### src/rtl/simd_bus_master.sv
// Initiator for the 8-bit pico parallel bus: one valid/ready command becomes one timed bus cycle.
// Latency: bus ops occupy SETUP_CYC+PULSE_CYC+HOLD_CYC cycles, execute EXEC_CYC, then one IDLE cycle.
// Backpressure: cmd_ready is high only in IDLE, so at most one command is in flight.
module simd_bus_master #(
    parameter int SETUP_CYC = 1,
    parameter int PULSE_CYC = 2,
    parameter int HOLD_CYC  = 1,
    parameter int EXEC_CYC  = 4
) (
    input  logic       clk,
    input  logic       rst,
    input  logic       cmd_valid,
    output logic       cmd_ready,
    input  logic [1:0] cmd_op,
    input  logic [7:0] cmd_wdata,
    output logic       rsp_valid,
    output logic [7:0] rsp_rdata,
    output logic       busy,
    output logic       bus_cs_n,
    output logic       bus_wr_n,
    output logic       bus_rd_n,
    output logic       bus_cd,
    output logic       bus_excute,
    output logic [7:0] bus_dout,
    output logic       bus_oe,
    input  logic [7:0] bus_din
);

    localparam logic [2:0] S_IDLE   = 3'd0;
    localparam logic [2:0] S_SETUP  = 3'd1;
    localparam logic [2:0] S_STROBE = 3'd2;
    localparam logic [2:0] S_HOLD   = 3'd3;
    localparam logic [2:0] S_EXEC   = 3'd4;

    localparam logic [1:0] OP_ADDR = 2'b00;
    localparam logic [1:0] OP_READ = 2'b10;
    localparam logic [1:0] OP_EXEC = 2'b11;

    localparam logic [3:0] SETUP_LD = 4'(SETUP_CYC - 1);
    localparam logic [3:0] PULSE_LD = 4'(PULSE_CYC - 1);
    localparam logic [3:0] HOLD_LD  = 4'(HOLD_CYC - 1);
    localparam logic [3:0] EXEC_LD  = 4'(EXEC_CYC - 1);

    logic [2:0] state;
    logic [3:0] cnt;
    logic [1:0] op;
    logic       accept;

    assign accept = (state == S_IDLE) && cmd_ready && cmd_valid;

    // Every pin is registered; the value a phase needs is loaded on the edge that enters it.
    always_ff @(posedge clk) begin
        if (!rst) begin
            state      <= S_IDLE;
            cnt        <= 4'd0;
            op         <= 2'b00;
            cmd_ready  <= 1'b0;
            busy       <= 1'b0;
            rsp_valid  <= 1'b0;
            rsp_rdata  <= 8'h00;
            bus_cs_n   <= 1'b1;
            bus_wr_n   <= 1'b1;
            bus_rd_n   <= 1'b1;
            bus_cd     <= 1'b0;
            bus_excute <= 1'b0;
            bus_dout   <= 8'h00;
            bus_oe     <= 1'b0;
        end else begin
            rsp_valid <= 1'b0;
            case (state)
                S_IDLE: begin
                    cmd_ready <= 1'b1;
                    busy      <= 1'b0;
                    if (accept) begin
                        op        <= cmd_op;
                        cmd_ready <= 1'b0;
                        busy      <= 1'b1;
                        if (cmd_op == OP_EXEC) begin
                            state      <= S_EXEC;
                            cnt        <= EXEC_LD;
                            bus_excute <= 1'b1;
                        end else begin
                            state    <= S_SETUP;
                            cnt      <= SETUP_LD;
                            bus_cs_n <= 1'b0;
                            bus_cd   <= (cmd_op == OP_ADDR);
                            if (cmd_op != OP_READ) begin
                                bus_oe   <= 1'b1;
                                bus_dout <= cmd_wdata;
                            end
                        end
                    end
                end
                S_SETUP: begin
                    if (cnt == 4'd0) begin
                        state <= S_STROBE;
                        cnt   <= PULSE_LD;
                        if (op == OP_READ) bus_rd_n <= 1'b0;
                        else               bus_wr_n <= 1'b0;
                    end else begin
                        cnt <= cnt - 4'd1;
                    end
                end
                S_STROBE: begin
                    if (cnt == 4'd0) begin
                        state    <= S_HOLD;
                        cnt      <= HOLD_LD;
                        bus_wr_n <= 1'b1;
                        bus_rd_n <= 1'b1;
                        if (op == OP_READ) begin
                            rsp_rdata <= bus_din;
                            rsp_valid <= 1'b1;
                        end
                    end else begin
                        cnt <= cnt - 4'd1;
                    end
                end
                S_HOLD: begin
                    if (cnt == 4'd0) begin
                        state     <= S_IDLE;
                        bus_cs_n  <= 1'b1;
                        bus_oe    <= 1'b0;
                        bus_cd    <= 1'b0;
                        cmd_ready <= 1'b1;
                        busy      <= 1'b0;
                    end else begin
                        cnt <= cnt - 4'd1;
                    end
                end
                S_EXEC: begin
                    if (cnt == 4'd0) begin
                        state      <= S_IDLE;
                        bus_excute <= 1'b0;
                        cmd_ready  <= 1'b1;
                        busy       <= 1'b0;
                    end else begin
                        cnt <= cnt - 4'd1;
                    end
                end
                default: begin
                    state      <= S_IDLE;
                    bus_cs_n   <= 1'b1;
                    bus_wr_n   <= 1'b1;
                    bus_rd_n   <= 1'b1;
                    bus_cd     <= 1'b0;
                    bus_excute <= 1'b0;
                    bus_oe     <= 1'b0;
                    cmd_ready  <= 1'b0;
                    busy       <= 1'b0;
                end
            endcase
        end
    end

endmodule

### config.mk
export PLATFORM = ihp-sg13g2
export DESIGN_NAME = simd_bus_master
export DESIGN_NICKNAME = d
export VERILOG_FILES = /design/src/rtl/simd_bus_master.sv
export SDC_FILE = /design/constraint.sdc
export NUM_CORES = 1
export LEC_CHECK = 0
export ABC_AREA = 1
export BUFFER_PORTS_ARGS = -buffer_cell sg13g2_buf_4
export CORE_MARGIN = 25
export CORE_UTILIZATION = 47
export CTS_BUF_LIST = sg13g2_buf_4
export CTS_CLUSTER_SIZE = 8
export DETAILED_ROUTE_END_ITERATION = 6
export GPL_ROUTABILITY_DRIVEN = 0
export PLACE_DENSITY = 0.72
export SETUP_SLACK_MARGIN = 0.1
export SYNTH_ARGS = -nofsm -noshare
export SYNTH_HDL_FRONTEND = slang
export SYNTH_SLANG_ARGS = --single-unit
export TNS_END_PERCENT = 50
### constraint.sdc
create_clock -name clk -period 3 [get_ports clk]
set_input_delay 0.9 -clock clk [delete_from_list [all_inputs] [get_ports clk]]
set_output_delay 0.9 -clock clk [all_outputs]
set_load 0.05 [all_outputs]
==> results.py <==
metrics = {
    "status": {
        "outcome": "complete, no violations",
    },
    "sta": {
        "min_period_ps": 1690,
        "fmax_mhz": 593,
        "finalHoldViolCount": 0,
        "setup_violations": 0,
        "maxSlewHeadroom": 0.842,
        "drv_fanout": 0,
        "rsz0062_at_grt": "no",
        "period_share": 0.562,
        "worst_pin_slew_ps": 396,
        "finalSetupTns_ps": 0,
        "finalMaxSlewViolations": 0,
        "fin_worst_skew_ps": 3.29,
    },
    "layout": {
        "area_growth_pct": 31.3,
        "fin_util": 0.649,
        "nNetsFinal": 336,
        "final_layout_size_suffix_gt1_frac": 0.194,
        "layout_common_cells": "54 x buf_4, 39 x nand2_1, 38 x inv_1",
        "antenna_cells": 0,
        "fill_cells": 362,
        "layout_commonest_cell": "buf_4",
    },
    "setup_path": {
        "worstPathMaxFanout": 7,
        "crit_arrival_ps": 1790,
        "r2r_start": "cnt[0]",
        "timing.rr.end": "rsp_rdata[1]",
        "reg2reg_depth": 8,
        "path_common_cell": "buf_1",
        "critical_path_class": "primary input to flip-flop",
        "slowest_stage": "nor2_2",
        "path_buf_inv": 3,
        "critPathTopFamily": "simple AND/OR/NAND/NOR gates",
        "path_cells": "buf_4 > nand2_1 > nor2_2 > nand2_2 > buf_1 > buf_1 > o21ai_1 > a21oi_1",
        "end_kind": "flip-flop",
        "cp_data_required_time_ps": 3100,
        "cpPeakStageDelay_ps": 150,
        "reg2reg_setup_slack_ps": 1520,
        "start_kind": "primary input",
        "cp_num_cells": 8,
    },
    "drt": {
        "drtAntennaViolNets": 0,
        "wl_per_cell_um": 19.4,
        "num_vias": 1613,
        "drc_errors": 0,
        "wl_mm": 6.20,
        "drt_iter0_markers": 134,
        "firstDrtPassIters": 4,
        "viasPerCell": 5.06,
    },
    "floorplanning": {
        "core_region_area_um2": 6550,
        "rows": 21,
        "tap_cells": 0,
        "pin_count": 46,
        "fp.dieArea_um2": 17700,
        "start_util": 0.494,
        "die_w_um": 133,
        "die_h_um": 133,
    },
    "power_and_ir_drop": {
        "power_density_nw_per_um2": 348,
        "power.leakage_nw": 163,
        "max-vdd-ir-drop_mv": 3.80,
    },
    "hold_path": {
        "hold_class": "flip-flop to flip-flop",
        "holdPathStages": 2,
        "min-delay-start": "bus_dout[6]",
        "whs_endpoint": "bus_dout[6]",
    },
    "clocking": {
        "htreeDepth": 3,
        "clockBufferDepth": 2,
        "cts-root-buf": "buf_4",
        "post-cts-setup-buffers": 0,
        "cts_tree": "done",
        "holdBufCountCts": 0,
        "worstSkewPairLatency_ps": 220,
        "ctsResizeCount": 0,
        "cts_num_sinks": 34,
        "clkTransAtPathRegs_ps": 40,
        "cts_made_buffers": 9,
    },
    "logic_synthesis": {
        "syn_avg_cell_area_um2": 14.4,
        "ys_seq_elements": 34,
        "netlist_area_um2": 3240,
        "ys_seq_area_frac": 0.514,
        "yosysUniqueCellTypes": 21,
        "yosys.area_share.simple": 0.251,
        "synth_comb_area_leader": "simple AND/OR/NAND/NOR gates",
        "postSynthCellCount": 225,
        "synth_mux_area_frac": 0,
        "synth-compound-area-share": 0.133,
        "synthFlopType": "dfrbpq_1",
        "synthXorXnorAreaFrac": 0.00896,
        "ys_warn_count": 1,
    },
    "global_route": {
        "grt_pass1_vias": 1675,
        "antenna_found_initial": 0,
        "grt_use_total": 0.0515,
        "grt_max_degree": 9,
        "overflow": 0,
        "grt_pass1_wl_mm": 10.1,
    },
    "place": {
        "hpwl_mm": 5.07,
        "io_buffers": 45,
    },
    "flow_run": {
        "maxCapViolations": 0,
    },
}
## worst reg2reg max path: cells and delay by family, from the launching register on
kind | cells | stage delay [ps]
AO/OA/AOI/OAI | 2 | 160
buffers and inverters | 3 | 460
flip-flops | 1 | 220
AND/OR/NAND/NOR | 3 | 520
## worst max-delay path by stage
stage                     startpoint     endpoint  slack (ps)
after floorplan            cmd_valid  bus_dout[6]        1420
after global placement     cmd_valid  bus_dout[4]        1120
after detailed placement   cmd_valid  bus_dout[4]        1070
after CTS                  cmd_valid  bus_dout[4]        1310
after global routing       cmd_valid  bus_dout[5]        1210
final                      cmd_valid  bus_dout[4]        1310
## registers in the layout, indices dropped and copies added (netlist names)
name / flops
bus_cd: 1
bus_cs_n: 1
bus_dout: 8
bus_excute: 1
bus_oe: 1
bus_rd_n: 1
bus_wr_n: 1
busy: 1
cmd_ready: 1
cnt: 4
op: 2
rsp_rdata: 8
rsp_valid: 1
state: 3
## kinds of logic (layout without fill, tap and decap cells)
logic type / after synthesis / in the layout
AOI/OAI and AO/OA: 47 / 47
xor gates and xnor gates: 2 / 2
buffers and inverters: 42 / 103
DFF: 34 / 34
other: 1 / 34
and+or+nand+nor: 99 / 99
## synthesized netlist by cell type, types with 2 or more instances
cell type	n	area share
nor2_1	18	0.040
inv_2	2	0.0045
buf_1	3	0.0067
dfrbpq_1	34	0.51
nand2_2	3	0.010
o21ai_1	21	0.059
nand3_1	15	0.042
a21oi_1	25	0.070
nand2_1	39	0.087
inv_1	32	0.054
nand4_1	4	0.013
buf_4	2	0.0090
nor2_2	3	0.010
nor2b_1	7	0.020
nand2b_1	2	0.0056
buf_8	2	0.015
nor3_1	8	0.022
xnor2_1	2	0.0090
## metal layers
layer | vias to the layer above | wire length [um] | global-route usage
Metal1 | 898 | - | -
Metal2 | 690 | 3570 | 0.139
Metal3 | 25 | 2530 | 0.0749
Metal4 | 0 | 104 | 0
Metal5 | - | 0 | 0
## final cells by class
class,instances,area [um2],share of cell area
clock buffer,9,131,0.0307
clock inverter,6,32.7,0.00768
inverter,34,189,0.0443
multi-input combinational,148,1270,0.299
sequential,34,1670,0.391
tie,34,247,0.0580
timing repair buffer,54,719,0.169
## stage by stage
step / setup slack, ps / hold slack (ps) / total power [W] / cell area [um2] / std cells
finish: 1310 / 290 / 0.00148 / 4250 / 319
global route: 1210 / 309 / 0.00158 / 4250 / 319
CTS: 1310 / 295 / 0.00149 / 4250 / 319
detailed placement: 1070 / 283 / 0.00126 / 4090 / 304
global placement: 1120 / 278 / 0.00126 / 4090 / 304
floorplan: 1420 / 307 / 0.00113 / 3480 / 258
## where the power goes
group          switching, W  internal (W)
clock network      0.000109      0.000116
logic              0.000316      0.000191
registers         0.0000339      0.000716
total              0.000458       0.00102
(Power assumes the default switching activity.)
